**config.mk**
```make
export PLATFORM = asap7
export DESIGN_NAME = store_data_queue
export DESIGN_NICKNAME = d
export VERILOG_FILES = /design/src/rtl/store_data_queue_pkg.sv /design/src/rtl/store_data_queue_ptr.sv /design/src/rtl/store_data_queue.sv
export SDC_FILE = /design/constraint.sdc
export NUM_CORES = 1
export LEC_CHECK = 0
export BUFFER_PORTS_ARGS = -buffer_cell BUFx4_ASAP7_75t_R
export CAP_MARGIN = 40
export CELL_PAD_IN_SITES_DETAIL_PLACEMENT = 0
export CELL_PAD_IN_SITES_GLOBAL_PLACEMENT = 1
export CORE_MARGIN = 1.2
export CORE_UTILIZATION = 45
export CORNER = TC
export CTS_CLUSTER_SIZE = 16
export DETAILED_ROUTE_END_ITERATION = 8
export GPL_TIMING_DRIVEN = 1
export PLACE_DENSITY_LB_ADDON = 0.3
export SLEW_MARGIN = 20
export SYNTH_ARGS = -nofsm -noshare
export SYNTH_HDL_FRONTEND = slang
export SYNTH_SLANG_ARGS = --single-unit
```
**constraint.sdc**
```tcl
# times in ps, capacitances in fF
create_clock -name clk -period 620 [get_ports clk]
set_input_delay 31 -clock clk [delete_from_list [all_inputs] [get_ports clk]]
set_output_delay 31 -clock clk [all_outputs]
set_load 2 [all_outputs]
```
**src/rtl/store_data_queue_pkg.sv**
```systemverilog
// Shared core types for the store data queue and its load-side consumers.
// Holds queue sizing, the store entry record and the memory access size.
package store_data_queue_pkg;

  // Number of in-flight stores tracked by the queue.
  localparam int SDQ_ENTRIES = 16;
  localparam int SDQ_IDX_W   = $clog2(SDQ_ENTRIES);
  // The extra wrap bit separates "full" from "empty" when the indices match.
  localparam int SDQ_PTR_W   = SDQ_IDX_W + 1;

  // Access width of a memory operation.
  typedef enum logic [1:0] {
    MEM_SIZE_B    = 2'd0,
    MEM_SIZE_H    = 2'd1,
    MEM_SIZE_W    = 2'd2,
    MEM_SIZE_RSVD = 2'd3
  } mem_size_t;

  // One store queue slot: allocation flag, address-ready flag and payload.
  typedef struct packed {
    logic        valid;
    logic        addr_vld;
    logic [31:0] addr;
    logic [31:0] data;
    mem_size_t   size;
  } sdq_entry_t;

  // Load queue slot. sdq_marker records the store tail seen at dispatch, so
  // the load knows which older stores it has to wait on.
  typedef struct packed {
    logic                 valid;
    logic                 addr_vld;
    logic [31:0]          addr;
    mem_size_t            size;
    logic [SDQ_PTR_W-1:0] sdq_marker;
  } ldq_entry_t;

  // Slot index addressed by a wrap-bit pointer.
  function automatic logic [SDQ_IDX_W-1:0] sdq_idx(input logic [SDQ_PTR_W-1:0] ptr);
    return ptr[SDQ_IDX_W-1:0];
  endfunction

  // Number of entries between two wrap-bit pointers (modulo 2*SDQ_ENTRIES).
  function automatic logic [SDQ_PTR_W-1:0] sdq_count(input logic [SDQ_PTR_W-1:0] younger,
                                                     input logic [SDQ_PTR_W-1:0] older);
    return younger - older;
  endfunction

endpackage

```
**src/rtl/store_data_queue_ptr.sv**
```systemverilog
// Wrap-bit queue pointer: cleared by reset, loadable, otherwise incrementing
// modulo 2^W. A load takes priority over an increment in the same cycle.
module sdq_ptr #(
  parameter int W = 5
) (
  input  logic         clk,
  input  logic         rst,
  input  logic         i_inc,
  input  logic         i_load,
  input  logic [W-1:0] i_load_val,
  output logic [W-1:0] o_ptr
);

  logic [W-1:0] r_ptr;

  // Pointer register: reset to zero, load overrides increment.
  always_ff @(posedge clk or posedge rst) begin
    if (rst) begin
      r_ptr <= '0;
    end else if (i_load) begin
      r_ptr <= i_load_val;
    end else if (i_inc) begin
      r_ptr <= r_ptr + W'(1);
    end
  end

  assign o_ptr = r_ptr;

endmodule

```
**src/rtl/store_data_queue.sv**
```systemverilog
// Store data queue. Stores are allocated in program order at the tail, get
// address and data from the store AGU, are retired by commit, and then drain
// to data memory in order from the head. head..commit holds committed stores
// waiting for memory; commit..tail holds speculative stores that a flush
// removes.
module store_data_queue
  import store_data_queue_pkg::*;
(
  input  logic                 clk,
  input  logic                 rst,
  // Dispatch
  input  logic                 disp_vld,
  output logic                 disp_full,
  output logic [SDQ_IDX_W-1:0] disp_sdq_idx,
  output logic [SDQ_PTR_W-1:0] disp_sdq_marker,
  output logic [SDQ_PTR_W-1:0] sdq_head_marker,
  // AGU writeback
  input  logic                 exec_vld,
  input  logic [SDQ_IDX_W-1:0] exec_sdq_idx,
  input  logic [31:0]          exec_addr,
  input  logic [31:0]          exec_data,
  input  logic [1:0]           exec_size,
  // Retire / recovery
  input  logic                 commit_vld,
  input  logic                 flush,
  // Memory write port
  output logic                 mem_req_vld,
  output logic [31:0]          mem_req_addr,
  output logic [31:0]          mem_req_data,
  output logic [1:0]           mem_req_size,
  input  logic                 mem_req_rdy,
  output logic                 sdq_empty
);

  localparam logic [SDQ_PTR_W-1:0] FULL_COUNT = SDQ_PTR_W'(SDQ_ENTRIES);

  // Pointers
  logic [SDQ_PTR_W-1:0] w_head;
  logic [SDQ_PTR_W-1:0] w_commit;
  logic [SDQ_PTR_W-1:0] w_tail;
  logic [SDQ_PTR_W-1:0] w_commit_next;
  logic [SDQ_PTR_W-1:0] w_flush_cnt;
  logic [SDQ_IDX_W-1:0] w_head_idx;
  logic [SDQ_IDX_W-1:0] w_tail_idx;
  logic [SDQ_IDX_W-1:0] w_commit_next_idx;

  // Per-cycle events
  logic w_full;
  logic w_empty;
  logic w_disp_fire;
  logic w_exec_fire;
  logic w_commit_fire;
  logic w_pop;

  // Entry state: flags are reset, payload is not (it is only ever read
  // through an entry whose addr_vld is set).
  logic [SDQ_ENTRIES-1:0] r_valid;
  logic [SDQ_ENTRIES-1:0] r_addr_vld;
  logic [SDQ_ENTRIES-1:0] w_valid_next;
  logic [SDQ_ENTRIES-1:0] w_addr_vld_next;
  logic [31:0]            r_addr [SDQ_ENTRIES];
  logic [31:0]            r_data [SDQ_ENTRIES];
  mem_size_t              r_size [SDQ_ENTRIES];
  sdq_entry_t             w_head_entry;

  assign w_head_idx        = sdq_idx(w_head);
  assign w_tail_idx        = sdq_idx(w_tail);
  assign w_commit_next_idx = sdq_idx(w_commit_next);

  // Occupancy is taken from the registered pointers only, so a pop in the
  // same cycle never makes room for a dispatch to a full queue.
  assign w_full  = (sdq_count(w_tail, w_head) == FULL_COUNT);
  assign w_empty = (w_head == w_tail);

  // Flush drops any same-cycle dispatch and exec.
  assign w_disp_fire = disp_vld & ~w_full & ~flush;

  // Exec only lands on an allocated entry, and never on the slot being
  // allocated this cycle (that slot's addr_vld is being cleared).
  assign w_exec_fire = exec_vld & ~flush & r_valid[exec_sdq_idx]
                     & ~(w_disp_fire & (exec_sdq_idx == w_tail_idx));

  assign w_commit_fire = commit_vld & (w_commit != w_tail);
  assign w_commit_next = w_commit + SDQ_PTR_W'(w_commit_fire);

  // Entries from the post-commit pointer up to the tail are discarded by flush.
  assign w_flush_cnt = sdq_count(w_tail, w_commit_next);

  assign w_pop = mem_req_vld & mem_req_rdy;

  sdq_ptr #(.W(SDQ_PTR_W)) u_head_ptr (
    .clk        (clk),
    .rst        (rst),
    .i_inc      (w_pop),
    .i_load     (1'b0),
    .i_load_val ({SDQ_PTR_W{1'b0}}),
    .o_ptr      (w_head)
  );

  sdq_ptr #(.W(SDQ_PTR_W)) u_commit_ptr (
    .clk        (clk),
    .rst        (rst),
    .i_inc      (w_commit_fire),
    .i_load     (1'b0),
    .i_load_val ({SDQ_PTR_W{1'b0}}),
    .o_ptr      (w_commit)
  );

  // Flush rewinds the tail to the (possibly just advanced) commit pointer.
  sdq_ptr #(.W(SDQ_PTR_W)) u_tail_ptr (
    .clk        (clk),
    .rst        (rst),
    .i_inc      (w_disp_fire),
    .i_load     (flush),
    .i_load_val (w_commit_next),
    .o_ptr      (w_tail)
  );

  // Per-entry flag updates.
  for (genvar gi = 0; gi < SDQ_ENTRIES; gi++) begin : g_entry
    localparam logic [SDQ_IDX_W-1:0] IDX = SDQ_IDX_W'(gi);

    logic                 w_disp_hit;
    logic                 w_exec_hit;
    logic                 w_pop_hit;
    logic                 w_flush_hit;
    logic [SDQ_IDX_W-1:0] w_offset;

    // Distance of this slot past the post-commit pointer; slots closer than
    // the flush count are speculative and get discarded on flush.
    assign w_offset    = IDX - w_commit_next_idx;
    assign w_flush_hit = flush & ({1'b0, w_offset} < w_flush_cnt);

    assign w_disp_hit = w_disp_fire & (w_tail_idx == IDX);
    assign w_exec_hit = w_exec_fire & (exec_sdq_idx == IDX);
    assign w_pop_hit  = w_pop & (w_head_idx == IDX);

    assign w_valid_next[gi]    = w_disp_hit | (r_valid[gi] & ~w_pop_hit & ~w_flush_hit);
    assign w_addr_vld_next[gi] = ~w_disp_hit & ~w_pop_hit & ~w_flush_hit
                               & (w_exec_hit | r_addr_vld[gi]);
  end

  // Entry flag registers; reset discards every entry, committed or not.
  always_ff @(posedge clk or posedge rst) begin
    if (rst) begin
      r_valid    <= '0;
      r_addr_vld <= '0;
    end else begin
      r_valid    <= w_valid_next;
      r_addr_vld <= w_addr_vld_next;
    end
  end

  // Payload written by the AGU writeback.
  always_ff @(posedge clk) begin
    if (w_exec_fire) begin
      r_addr[exec_sdq_idx] <= exec_addr;
      r_data[exec_sdq_idx] <= exec_data;
      r_size[exec_sdq_idx] <= mem_size_t'(exec_size);
    end
  end

  // The head entry drives the memory port directly; it only changes when
  // the head advances, so the request holds while memory stalls.
  assign w_head_entry = '{
    valid:    r_valid[w_head_idx],
    addr_vld: r_addr_vld[w_head_idx],
    addr:     r_addr[w_head_idx],
    data:     r_data[w_head_idx],
    size:     r_size[w_head_idx]
  };

  assign mem_req_vld  = (w_head != w_commit) & w_head_entry.valid & w_head_entry.addr_vld;
  assign mem_req_addr = w_head_entry.addr;
  assign mem_req_data = w_head_entry.data;
  assign mem_req_size = w_head_entry.size;

  assign disp_full       = w_full;
  assign sdq_empty       = w_empty;
  assign disp_sdq_idx    = w_tail_idx;
  assign disp_sdq_marker = w_tail;
  assign sdq_head_marker = w_head;

endmodule

```
Word level (Yosys, flattened, before mapping)
Memory sizes are Yosys's and may differ from the RTL's.
Index checks and enable logic that the tools add are counted.
Widths: inputs -> output; s select.
{"block": "word_totals", "ff_bits": 47, "ram_bits": 1056, "memories": 3, "word_cells": 349}
{"block": "classes", "n_eq_ne": 50, "addsub": 22, "order_cmp": 18, "n_mux": 10, "n_reduce_logical": 4, "n_bitwise": 237}
{"memory": "r_addr", "words": 16, "word_bits": 32, "rd": 1, "rd_ports_with_merged_regs": 0, "write_ports": 1, "line": "store_data_queue.sv:61", "rtl": "logic [31:0] r_addr [SDQ_ENTRIES];"}
{"memory": "r_data", "words": 16, "word_bits": 32, "rd": 1, "rd_ports_with_merged_regs": 0, "write_ports": 1, "line": "store_data_queue.sv:62", "rtl": "logic [31:0] r_data [SDQ_ENTRIES];"}
{"memory": "r_size", "words": 16, "word_bits": 2, "rd": 1, "rd_ports_with_merged_regs": 0, "write_ports": 1, "line": "store_data_queue.sv:63", "rtl": "mem_size_t r_size [SDQ_ENTRIES];"}
{"operator": "$and 1x1->1", "n": 154}
{"operator": "$eq 4x4->1 const B", "n": 24}
{"operator": "$lt 4x5->1", "n": 16}
{"operator": "$not 1->1", "n": 51}
{"operator": "$eq 4x3->1 const B", "n": 12}
{"operator": "$or 1x1->1", "n": 32}
{"operator": "$sub 4x4->4 const A", "n": 8}
{"operator": "$eq 4x2->1 const B", "n": 6}
{"operator": "$sub 3x4->4 const A", "n": 4}
{"operator": "$add 5x1->5 const B", "n": 3}
{"operator": "$bmux 1 s4", "n": 3}
{"operator": "$eq 4x1->1 const B", "n": 3}
{"operator": "$logic_not 4->1", "n": 3}
{"operator": "$lt 4x5->1 const B", "n": 2}
{"operator": "$mux 5", "n": 2}
{"operator": "$ne 5x5->1", "n": 2}
{"operator": "$sub 5x5->5", "n": 2}
{"operator": "$sub 1x4->4 const A", "n": 2}
{"operator": "$sub 2x4->4 const A", "n": 2}
{"operator": "$add 5x1->5", "n": 1}
{"operator": "$eq 5x5->1", "n": 1}
{"operator": "$eq 5x5->1 const B", "n": 1}
{"operator": "$mux 1", "n": 5}
{"operator": "$eq 4x4->1", "n": 1}
{"operator": "$reduce_bool 2->1", "n": 1}

Longest topological paths before layout
Gate-level depths: netlist (run 1).
{"block": "logic_depth", "ltp_word": 11, "mapped_depth": 20, "depth_no_buf": 16}

Cells and area by module
A second synthesis (run 1) with hierarchy kept.
{"block": "unflattened", "hier_cells": 6286, "hier_area_um2": 777.522}
{"module": "store_data_queue", "cells_per_inst": 6190, "n_inst": 1, "area_each_um2": 763.219, "seq_area_each_um2": 320.060}
{"module": "sdq_ptr", "cells_per_inst": 32, "n_inst": 3, "area_each_um2": 4.768, "seq_area_each_um2": 1.895}

Worst setup path after synthesis (run 1)
OpenSTA, ideal clock, no wires.
{"block": "synth_timing", "path_type": "register to register", "from": "register u_tail_ptr.r_ptr[2], in the netlist u_tail_ptr.o_ptr[2]", "to": "register r_valid[9]", "path_slack_ps": -28.9, "n_path_buf": 3, "period_less_slack_ps": 648.9, "stages_incl_launch_ff": 20, "arrival_time_ps": 640.2, "cell_sequence": "DFFASRHQNx1 -> BUFx6f -> XOR2x2 -> AO221x1 -> BUFx3 -> OR3x1 -> AND2x2 -> XNOR2x2 -> NAND2x1 -> FAx1 -> BUFx2 -> MAJx2 -> INVx1 -> FAx1 -> XNOR2x2 -> OR3x1 -> AND2x2 -> OA31x2 -> AO221x1 -> AO32x1"}
{"block": "synth_via", "elab_chain_cells": 9, "elab_cells_between_ends": 17, "cone_classes": "4 x add/sub; 1 x order compare; 3 x eq/ne; 9 x bitwise"}
{"item": "start, declared", "line": "store_data_queue_ptr.sv:14", "rtl": "logic [W-1:0] r_ptr;"}
{"item": "start signal, assigned", "line": "store_data_queue_ptr.sv:21", "rtl": "r_ptr <= i_load_val;"}
{"item": "start signal, assigned", "line": "store_data_queue_ptr.sv:23", "rtl": "r_ptr <= r_ptr + W'(1);"}
{"item": "$ne 5x5->1", "line": "store_data_queue.sv:83", "rtl": "assign w_commit_fire = commit_vld & (w_commit != w_tail);"}
{"item": "$and 1x1->1", "line": "store_data_queue.sv:83"}
{"item": "$add 5x1->5", "line": "store_data_queue.sv:84", "rtl": "assign w_commit_next = w_commit + SDQ_PTR_W'(w_commit_fire);"}
{"item": "$sub 5x5->5 or $sub 4x4->4 (tied branches)", "line": "store_data_queue_pkg.sv:46, store_data_queue.sv:131"}
{"item": "$lt 4x5->1", "line": "store_data_queue.sv:132", "rtl": "assign w_flush_hit = flush & ({1'b0, w_offset} < w_flush_cnt);"}
{"item": "$and 1x1->1", "line": "store_data_queue.sv:132"}
{"item": "$not 1->1", "line": "store_data_queue.sv:138", "rtl": "assign w_valid_next[gi] = w_disp_hit | (r_valid[gi] & ~w_pop_hit & ~w_flush_hit);"}
{"item": "$and 1x1->1", "line": "store_data_queue.sv:138"}
{"item": "$or 1x1->1 *", "line": "store_data_queue.sv:138"}
{"item": "net w_valid_next[9]", "line": "store_data_queue.sv:59", "rtl": "logic [SDQ_ENTRIES-1:0] w_valid_next;"}
{"item": "end signal, assigned", "line": "store_data_queue.sv:149", "rtl": "r_valid <= w_valid_next;"}
{"item": "end, declared", "line": "store_data_queue.sv:57", "rtl": "logic [SDQ_ENTRIES-1:0] r_valid;"}
The timed path passes the listed nets; every way through them passes the cells marked *.
A chain may end at the register's enable or synchronous reset.

Worst setup path after layout (run 1)
{"block": "layout_timing", "from": "register u_head_ptr.r_ptr[1], in the netlist u_head_ptr.o_ptr[1]", "to": "output port mem_req_data[24]"}
{"block": "layout_via", "elab_chain_cells": 1}
{"item": "start, declared", "line": "store_data_queue_ptr.sv:14"}
{"item": "start signal, assigned", "line": "store_data_queue_ptr.sv:21"}
{"item": "start signal, assigned", "line": "store_data_queue_ptr.sv:23"}
{"item": "$mem_v2 16x32"}
{"item": "end, declared", "line": "store_data_queue.sv:29", "rtl": "output logic [31:0] mem_req_data,"}
Every way passes these cells.

==> summary by stage, run 1 <==
Floorplan
The floorplan die area is a little under 2000 µm². The core footprint is roughly 1700 µm². After floorplanning, the core was divided into about 150 placement rows.

Measured along the y axis, the die boundary spans between 40 and 50 µm. The die is 44.2 µm wide. The initial core utilization is a little under half. 160 I/O pins were placed.

Route
The routed design uses 1.51 mm of M4 wire. The routed wirelength normalized by instance count is approximately 2.7 µm. The number of vias per cell is 8.04. The first detailed-routing pass took 5 iterations. For this run, design rule violations remaining after detail routing come to 0. The vias after detailed routing is 54,500. The post-route antenna net violation count is 0.

Wires add up to 18.2 mm. The routed length on M2 is 7.76 mm. The detailed router finished its first iteration with ~1,200 violations.

The routed design uses 8.58 mm of M3 wire.

Synth
The number of cells produced by synthesis is approximately 6,300. After synthesis, the share of flip-flops with an asynchronous set or reset is between 4 and 5%. The mean instance size in the synthesized netlist is 0.124 µm². The number of distinct standard cells referenced by the synthesized netlist is 49. In the synthesized netlist the dominant register cell turns out to be DFFHQNx1. In this run, synthesis produced a sequential element count of 1,103. DFFHQNx1 takes more of the synthesized area than any other cell.

Sorting the synthesized cells by area gives the leading types as DFFHQNx1 (39%), AO21x1 (13%), NOR2x1 (8.3%). The yosys synthesis warning count is 1. The synthesized netlist occupies a cell area of ~790 µm². The top-area cell type share of the netlist area is 39.2%. The part of the Yosys area used for sequential elements is 41.5%.

Timing
The total setup violations reported at the end of the flow is 49. The post-route worst hold slack is 11.4 ps. The normalized max-slew margin is -30.3%. Dividing the final minimum period by the clock period gives 111%. The top achievable clock speed is 1.46 GHz. Between clock sinks in the finished design, the worst skew comes to 12.5 ps. Across all setup checks in the final design, the least slack found is -66.3 ps. The actual transition at the worst max-transition pin is around 420 ps.

In the final timing run, aggregate negative setup slack is -1823 ps. The clock period minus final worst setup slack is 686 ps. The number of hold violations in the final report was 0. The max-slew violation count is 67.

GRT
For this run, the total global-route usage over all layers was measured as 10.8%. The final global-route overflow total is 0. The global-route wire length before repair is 27.1 mm.

Entering global routing, the biggest net connects 156 pins. The via count of the first global-routing pass was 48,200.

Place
Including well taps, the total number of placed cells is 6,444. After detailed placement, the total cell area comes to about 780 µm². At the end of routability-driven placement, the weighted congestion stood at 0.564. The detailed placement HPWL is between 10 and 15 mm. The number of input and output port buffers inserted is 159. The pre-CTS setup slack is 29.8 ps.

Cells and area
The final standard cell area without fillers is 832 µm². The count of non-filler cells in the finished layout is 6,774. The layout filler cell count is between 8,000 and 9,000. Summing all multi-input logic gate instances after layout gives 389 µm². The end-of-flow core utilization is 47.9%. The final layout contains 6,454 nets.

The flip-flop and latch area is 326 µm². Of the cells placed in the final design, the portion with a size suffix greater than 1 is 25.2%. The number of antenna diodes in the final layout is 0. Compared with the post-synthesis result, the final layout area differs by 5.92%.

Clock network
The sink count of the clock tree is 1,103. The maximum clock insertion buffer count is 3. The latest clock arrival within the worst-skew pair is 110 ps.

The CTS H-tree depth is 3. CTS placed an instance of BUFx8 at the clock tree root. The CTS tree is built. The number of buffers inserted during clock tree synthesis is 79.

Clock-pin slew was measured on the worst setup and hold paths at ~14 ps.

Power and ir drop
The design draws 8.66 mW. The leakage component of the power is about 760 nW. Power spread over the standard cell area amounts to 10,400 nW/µm². VDD sags by at most 4.03 mV.

Worst setup path
The slowest stage of the critical path is the BUFx24 cell. The count of cell instances traversed by the critical path is 8. STA classifies the critical path startpoint as a register. The critical-path maximum fanout is 107. The worst register-to-register path begins at u_commit_ptr.o_ptr[0]. The worst flop-to-flop path endpoint is r_valid[9]. The arrival time of the worst setup path is 655 ps. The signal on the critical path passes through BUFx10, BUFx24, NAND2x1, OA211x2, OR3x1, AND3x1, AO21x1, BUFx4. In this design, the stage delay of the slowest critical-path cell is 101 ps. The endpoint kind of the worst setup timing path is an output port. The logic depth of the worst register-to-register path is 15. The setup slack of the most critical reg-to-reg path is 17 ps. The type of the worst setup path is reg2out. The critical path required time is 589 ps. The number of buffers and inverters on the critical path is 3. In this design, the largest share of critical-path delay is due to buffers and inverters.

Run status
The run finished, with violations left. The checks that failed: max-slew violations, negative setup slack.

Worst hold path
The worst hold path passes through 4 cells. The origin of the worst min-delay path is exec_addr[20]. The end of the worst hold path is r_addr[13][20]. The path class of the lowest-slack min-delay path is in2reg.

Flow run
Across the run, the number of max-cap violations was 0.
[layout by cell type (no fill, tap or decap), types with 11 or more instances in the layout]
cell / synthesis / layout
XNOR2x2: 25 / 25
DFFHQNx1: 1056 / 1056
OA21x2: 289 / 289
OR3x1: 167 / 167
INVx1: 519 / 513
AND2x2: 37 / 36
BUFx8: 0 / 13
OR4x1: 11 / 11
BUFx16f: 0 / 76
AO21x1: 1139 / 1139
BUFx6f: 17 / 40
TIEHIx1: 1 / 47
BUFx4: 0 / 160
NAND2x1: 663 / 663
AND4x1: 81 / 81
DFFASRHQNx1: 47 / 47
OR2x2: 69 / 69
BUFx3: 93 / 92
AO32x1: 11 / 11
NOR2x1: 741 / 741
OA211x2: 509 / 509
AO221x1: 13 / 13
OAI21x1: 83 / 83
AND3x1: 166 / 166
BUFx2: 485 / 219
[cell families after synthesis]
logic type	after synthesis	share of synthesized area, %
compound gates	2095	26.7
simple gates	1953	22.0
buf+inv	1127	9.01
flops	1103	41.5
xor+xnor	32	0.655
fa+ha+maj	6	0.119
other cells	1	0.00557
[registers in the layout, indices dropped and copies added (netlist names)]
signal	flops
r_valid	16
r_data	512
r_size	32
u_tail_ptr.o_ptr	5
u_head_ptr.o_ptr	5
u_commit_ptr.o_ptr	5
r_addr	512
r_addr_vld	16
[layer usage]
layer  track usage (%)  vias up
M1                   -    21100
M7                   0        -
M3                21.4     2583
M4                1.80      265
M2                27.5    30500
M5                1.57        2
M6                   0        0
[worst min-delay path, cell delays in order]
cell	delay [ps]
BUFx2	16
BUFx4	24
BUFx2	32
AO21x1	29
[cell usage after synthesis, types with 9 or more instances]
master and n:
AO21x1 1139, DFFHQNx1 1056, NOR2x1 741, NAND2x1 663, INVx1 519, OA211x2 509
BUFx2 485, OA21x2 289, OR3x1 167, AND3x1 166, BUFx3 93, OAI21x1 83
AND4x1 81, OR2x2 69, DFFASRHQNx1 47, AND2x2 37, XNOR2x2 25, BUFx6f 17
AO221x1 13, AO32x1 11, OR4x1 11, AO21x2 9
[area by class of cell]
| cell class | instances | share of cell area [%] |
|---|---|---|
| Tie cell | 47 | 0.247 |
| Inverter | 523 | 2.78 |
| Multi-Input combinational cell | 4086 | 46.8 |
| Timing Repair Buffer | 535 | 6.49 |
| Clock buffer | 85 | 3.00 |
| Tap cell | 386 | 1.35 |
| Sequential cell | 1103 | 39.1 |
| Clock inverter | 9 | 0.231 |
[timing repair]
| item | CTS | global route |
|---|---|---|
| endpoints found under the setup margin | 2 | 41 |
| endpoints found under the hold margin | 1133 | 0 |
| pin swaps | 0 | 6 |
| hold buffers | 215 | 0 |
| resized for setup | 2 | 10 |
| cloned | 0 | 6 |
| setup buffers | 0 | 10 |
[how the worst max path moves through the flow]
stage | endpoint | from
detailed placement | r_valid[11] | u_commit_ptr.o_ptr[0]
floorplan | r_valid[9] | u_tail_ptr.o_ptr[2]
global placement | r_valid[11] | u_commit_ptr.o_ptr[0]
finish | mem_req_data[24] | u_head_ptr.o_ptr[1]
CTS | mem_req_data[6] | u_head_ptr.o_ptr[1]
global route | mem_req_data[26] | u_head_ptr.o_ptr[1]
[report_power, final]
part | total (mW) | internal [mW] | leakage (nW) | switching [mW]
sequential | 3.31 | 2.96 | 243 | 0.353
clock | 1.64 | 0.863 | 41.3 | 0.773
combinational | 3.71 | 2.07 | 478 | 1.64
total | 8.66 | 5.89 | 762 | 2.77
(Power assumes the default switching activity.)
==> inputs of run 2 (changes only) <==
ABC_AREA = 1   (was default)
CORE_UTILIZATION = 46   (was 45)
==> summary by stage, run 2 <==
Run status
The run finished with clean final reports.

Cells and area
The count of non-filler cells in the finished layout came to 5,872 (-13%). The final standard cell area without fillers was 774 µm² (-7.0%). The number of antenna diodes is 0 (unchanged).

The most frequent standard cell in the layout excluding fill and tap cells is DFFHQNx1. The top cell types in the final layout, fill and taps aside, are DFFHQNx1 (1,056), NAND2x1 (603), INVx1 (590). The fraction of layout cells with a size suffix above 1 was 21.5% (-3.7 points). The area growth from synthesis to layout is 5.55%. The final-stage net count is 5,572 (-14%). The largest registers in the layout are r_addr x512, r_data x512, r_size x32.

Synth
The commonest cells after synthesis are DFFHQNx1 (1,056), NAND2x1 (603), INVx1 (592), OA21x2 (542), AO21x1 (541). The share of async-settable or async-resettable flops after synthesis came to 4.26% (unchanged). The mean instance size in the synthesized netlist is 0.135 µm² (+8.2%). The top-area cell type share of the netlist area is 42.0% (+2.8 points). The complex-gate fraction of the synthesized area is 29.5% (+2.7 points).

The xor/xnor share of the synthesized area is 0.710% (+0.055 points). After synthesis, the largest family of logic cells by area is compound AO/OA/AOI/OAI gates. For this run, the leading register cell type out of synthesis is DFFHQNx1. The flip-flop and latch count after synthesis is 1,103 (unchanged). The number of distinct standard cells referenced by the synthesized netlist came to 43 (-12%). Of all cell types, the one taking the most synthesized area is DFFHQNx1.

The yosys synthesis warning count is 1 (unchanged). Yosys attributes the largest share of cell area to DFFHQNx1 (42%), OA21x2 (7.5%), NAND2x1 (7.2%). The synthesized cell area is 733 µm² (-6.7%). The part of the Yosys area used for sequential elements was 44.4% (+3.0 points). The number of cells produced by synthesis came to 5,446 (-14%). The area share of fa/ha/maj cells after synthesis is 0.127% (+0.0085 points). The area share of and/or/nand/nor cells after synthesis is 15.8% (-6.3 points).

Yosys instantiated no cell more often than DFFHQNx1.

Timing
The share of the clock period used by the worst path after layout was 96.6% (-14 points). The normalized max-slew margin is 23.0% (+53 points). The final worst-path setup slack is 20.9 ps (+87.2 ps). The post-route clock skew is 11.7 ps (-0.793 ps). The clock period minus final worst setup slack was 599 ps (-87.2 ps). The top achievable clock speed is 1.67 GHz (+15%). The max-slew violation count is 0 (-100%).

The total negative slack for setup checks was 0 ps (+1823 ps). The number of hold violations in the final report is 0 (unchanged). The actual transition at the worst max-transition pin is 246 ps (-171 ps).

Setup repair after global routing left no endpoint under its margin. The total setup violations reported at the end of the flow was 0 (-100%).

Worst setup path
Among the stages of the critical path, the cell type that occurs most often is AO221x1. The kind of launch point of the worst setup path is a register. The arrival time of the worst setup path is 568 ps (-87 ps). The largest individual stage delay along the critical path comes from the cell DFFASRHQNx1. STA classifies the critical path endpoint as an output port. The signal on the critical path passes through BUFx3, INVx3, NOR2x1, INVx8, BUFx10, OAI22x1, AO221x1, AO22x1, AO221x1, BUFx4. The critical-path maximum fanout came to 40 (-63%).

The maximum cell stage delay along the critical path is 55 ps (-46 ps). The type of the worst setup path is reg2out. The critical path required time is 589 ps (about the same).

Route
The total M4 wirelength after detailed routing is 1.71 mm (+14%). The total DRC errors in the routed layout is 0 (unchanged). The amount of wire on M3 after detailed routing is 8.43 mm (-1.7%). The number of vias per cell is 8.71 (+8.4%). The detailed router's first-iteration violation count is 1,275 (+9.3%). The routed wirelength normalized by instance count is 3.06 µm (+14%).

The routed length on M2 is 7.51 mm (-3.2%). The post-route antenna net violation count is 0 (unchanged). The overall routed net length is 18.0 mm (-1.1%). The number of iterations in the first detailed-routing pass is 4 (-1). The vias after detailed routing is 51,100 (-6.1%).

Worst hold path
The worst hold path belongs to the class in2reg.

Clock network
The number of buffers inserted during clock tree synthesis is 78 (-1.3%). The maximum clock insertion buffer count is 3 (unchanged). In this run the clock root is driven by a BUFx8. The latest clock arrival within the worst-skew pair came to 108 ps (about the same). The CTS H-tree depth is 3 (unchanged). The clock slew seen by the registers of the worst setup and hold paths is 15 ps (about the same).

The sink count of the clock tree was 1,103 (unchanged). The CTS tree is built.

Power and ir drop
The peak supply drop came to 4.24 mV (+5.1%). The leakage component of the power was 738 nW (-3.2%). The power density of the placed cells came to 8460 nW/µm² (-19%). The power after layout is 6.55 mW (-24%).

GRT
The global-route wire length before repair came to 26.5 mm (-2.3%). The aggregate global-route resource usage is 11.6% (+0.87 points). The largest net degree at the start of global routing is 182 (+17%).

The via count of the first global-routing pass is 44,600 (-7.6%). The final global-route overflow total is 0 (unchanged).

Place
The post-place instance area is 735 µm² (-6.3%). The number of cells after detailed placement is 5,608 (-13%). The pre-CTS setup slack is 53.8 ps (+24.0 ps). The routability congestion estimate from global placement came to 0.562 (-0.37%). The number of input and output port buffers inserted is 159 (unchanged). The detailed placement HPWL is 9.89 mm (-4.5%).

Floorplan
The number of top-level design ports was 160 (unchanged). The die span in y came to 42.3 µm (-4.2%). The initial core utilization came to 46.4% (+1.1 points).

The number of rows in the core area is 147 (-4.5%). The core footprint is 1580 µm² (-8.9%). The overall die width was 42.3 µm (-4.2%). The floorplan die area is 1790 µm² (-8.3%).

Flow run
The max-cap violation count came to 0 (unchanged).
run 2: cell count changes in the layout (fill, tap and decap cells not counted), sizes merged, moves of 76 or more:
cell   previous run  this run
OA21            289       542
BUF             620       539
OA211           509         0
AND3            167       540
AND4             82         3
AO22              3        83
AO21           1148       548
NOR2            741        80
OR3             167         1
AO221            13       333
OAI22             2       274
INV             529       605
run 2: worst paths after layout:
kind | from | endpoint | slack [ps] | cells after the start
min in group asynchronous | rst | r_valid[13] | 18 | 4
min reg2reg | r_addr[0][21] | r_addr[0][21] | 65 | 2
min | exec_data[21] | r_data[14][21] | 13 | 4
max | u_head_ptr.o_ptr[0] | mem_req_data[14] | 21 | 10
max reg2reg | u_tail_ptr.o_ptr[4] | r_addr_vld[10] | 49 | 17
max in group asynchronous | rst | r_addr_vld[6] | 551 | 4
run 2: power by group:
group / total, mW / internal (mW) / switching, mW
clock: 1.60 / 0.848 / 0.755
combinational: 2.28 / 1.04 / 1.25
sequential: 2.66 / 2.52 / 0.135
total: 6.55 / 4.41 / 2.14
run 2: kinds of logic after synthesis:
family / after synthesis
other cells: 1
fa+ha+maj: 6
compound gates: 1889
xor+xnor: 32
buf+inv: 1133
simple gates: 1282
flops: 1103
run 2: cell type report:
class                           count  area (µm²)
Fill cell                        7764         808
Multi-Input combinational cell   3209         338
Sequential cell                  1103         326
Timing Repair Buffer              452        45.3
Inverter                          602        26.7
Clock buffer                       87        24.9
Tap cell                          368        10.7
Tie cell                           47        2.06
Clock inverter                      4       0.816
run 2: metal layers:
| metal | global-route usage (%) | part of all wire (%) |
|---|---|---|
| M5 | 1.71 | 1.7 |
| M4 | 2.17 | 9.5 |
| M2 | 29.8 | 42 |
| M3 | 22.9 | 47 |
| M7 | 0 | 0 |
| M6 | 0 | 0 |
run 2: per-stage QoR:
| stage | hold WS, ps | utilization [%] |
|---|---|---|
| final | 13.0 | 48.9 |
| after global routing | 1.97 | 48.9 |
| after CTS | 0.116 | 48.9 |
| after detailed placement | 64.4 | 46.5 |
| after global placement | 64.3 | 46.3 |
| after floorplan | 50.2 | - |
run 2: critical path: cells and delay by family, from the launching register on:
kind	cells	cell delay (ps)
AO/OA/AOI/OAI	4	131
buffers and inverters	5	166
flip-flops	1	55
AND/OR/NAND/NOR	1	34
run 2: timing repair:
action / in CTS / in global routing
hold buffers: 166 / 0
endpoints found under the setup margin: 1 / 34
setup buffers: 0 / 7
hold endpoints to repair: 1115 / 0
gates resized for setup: 1 / 0
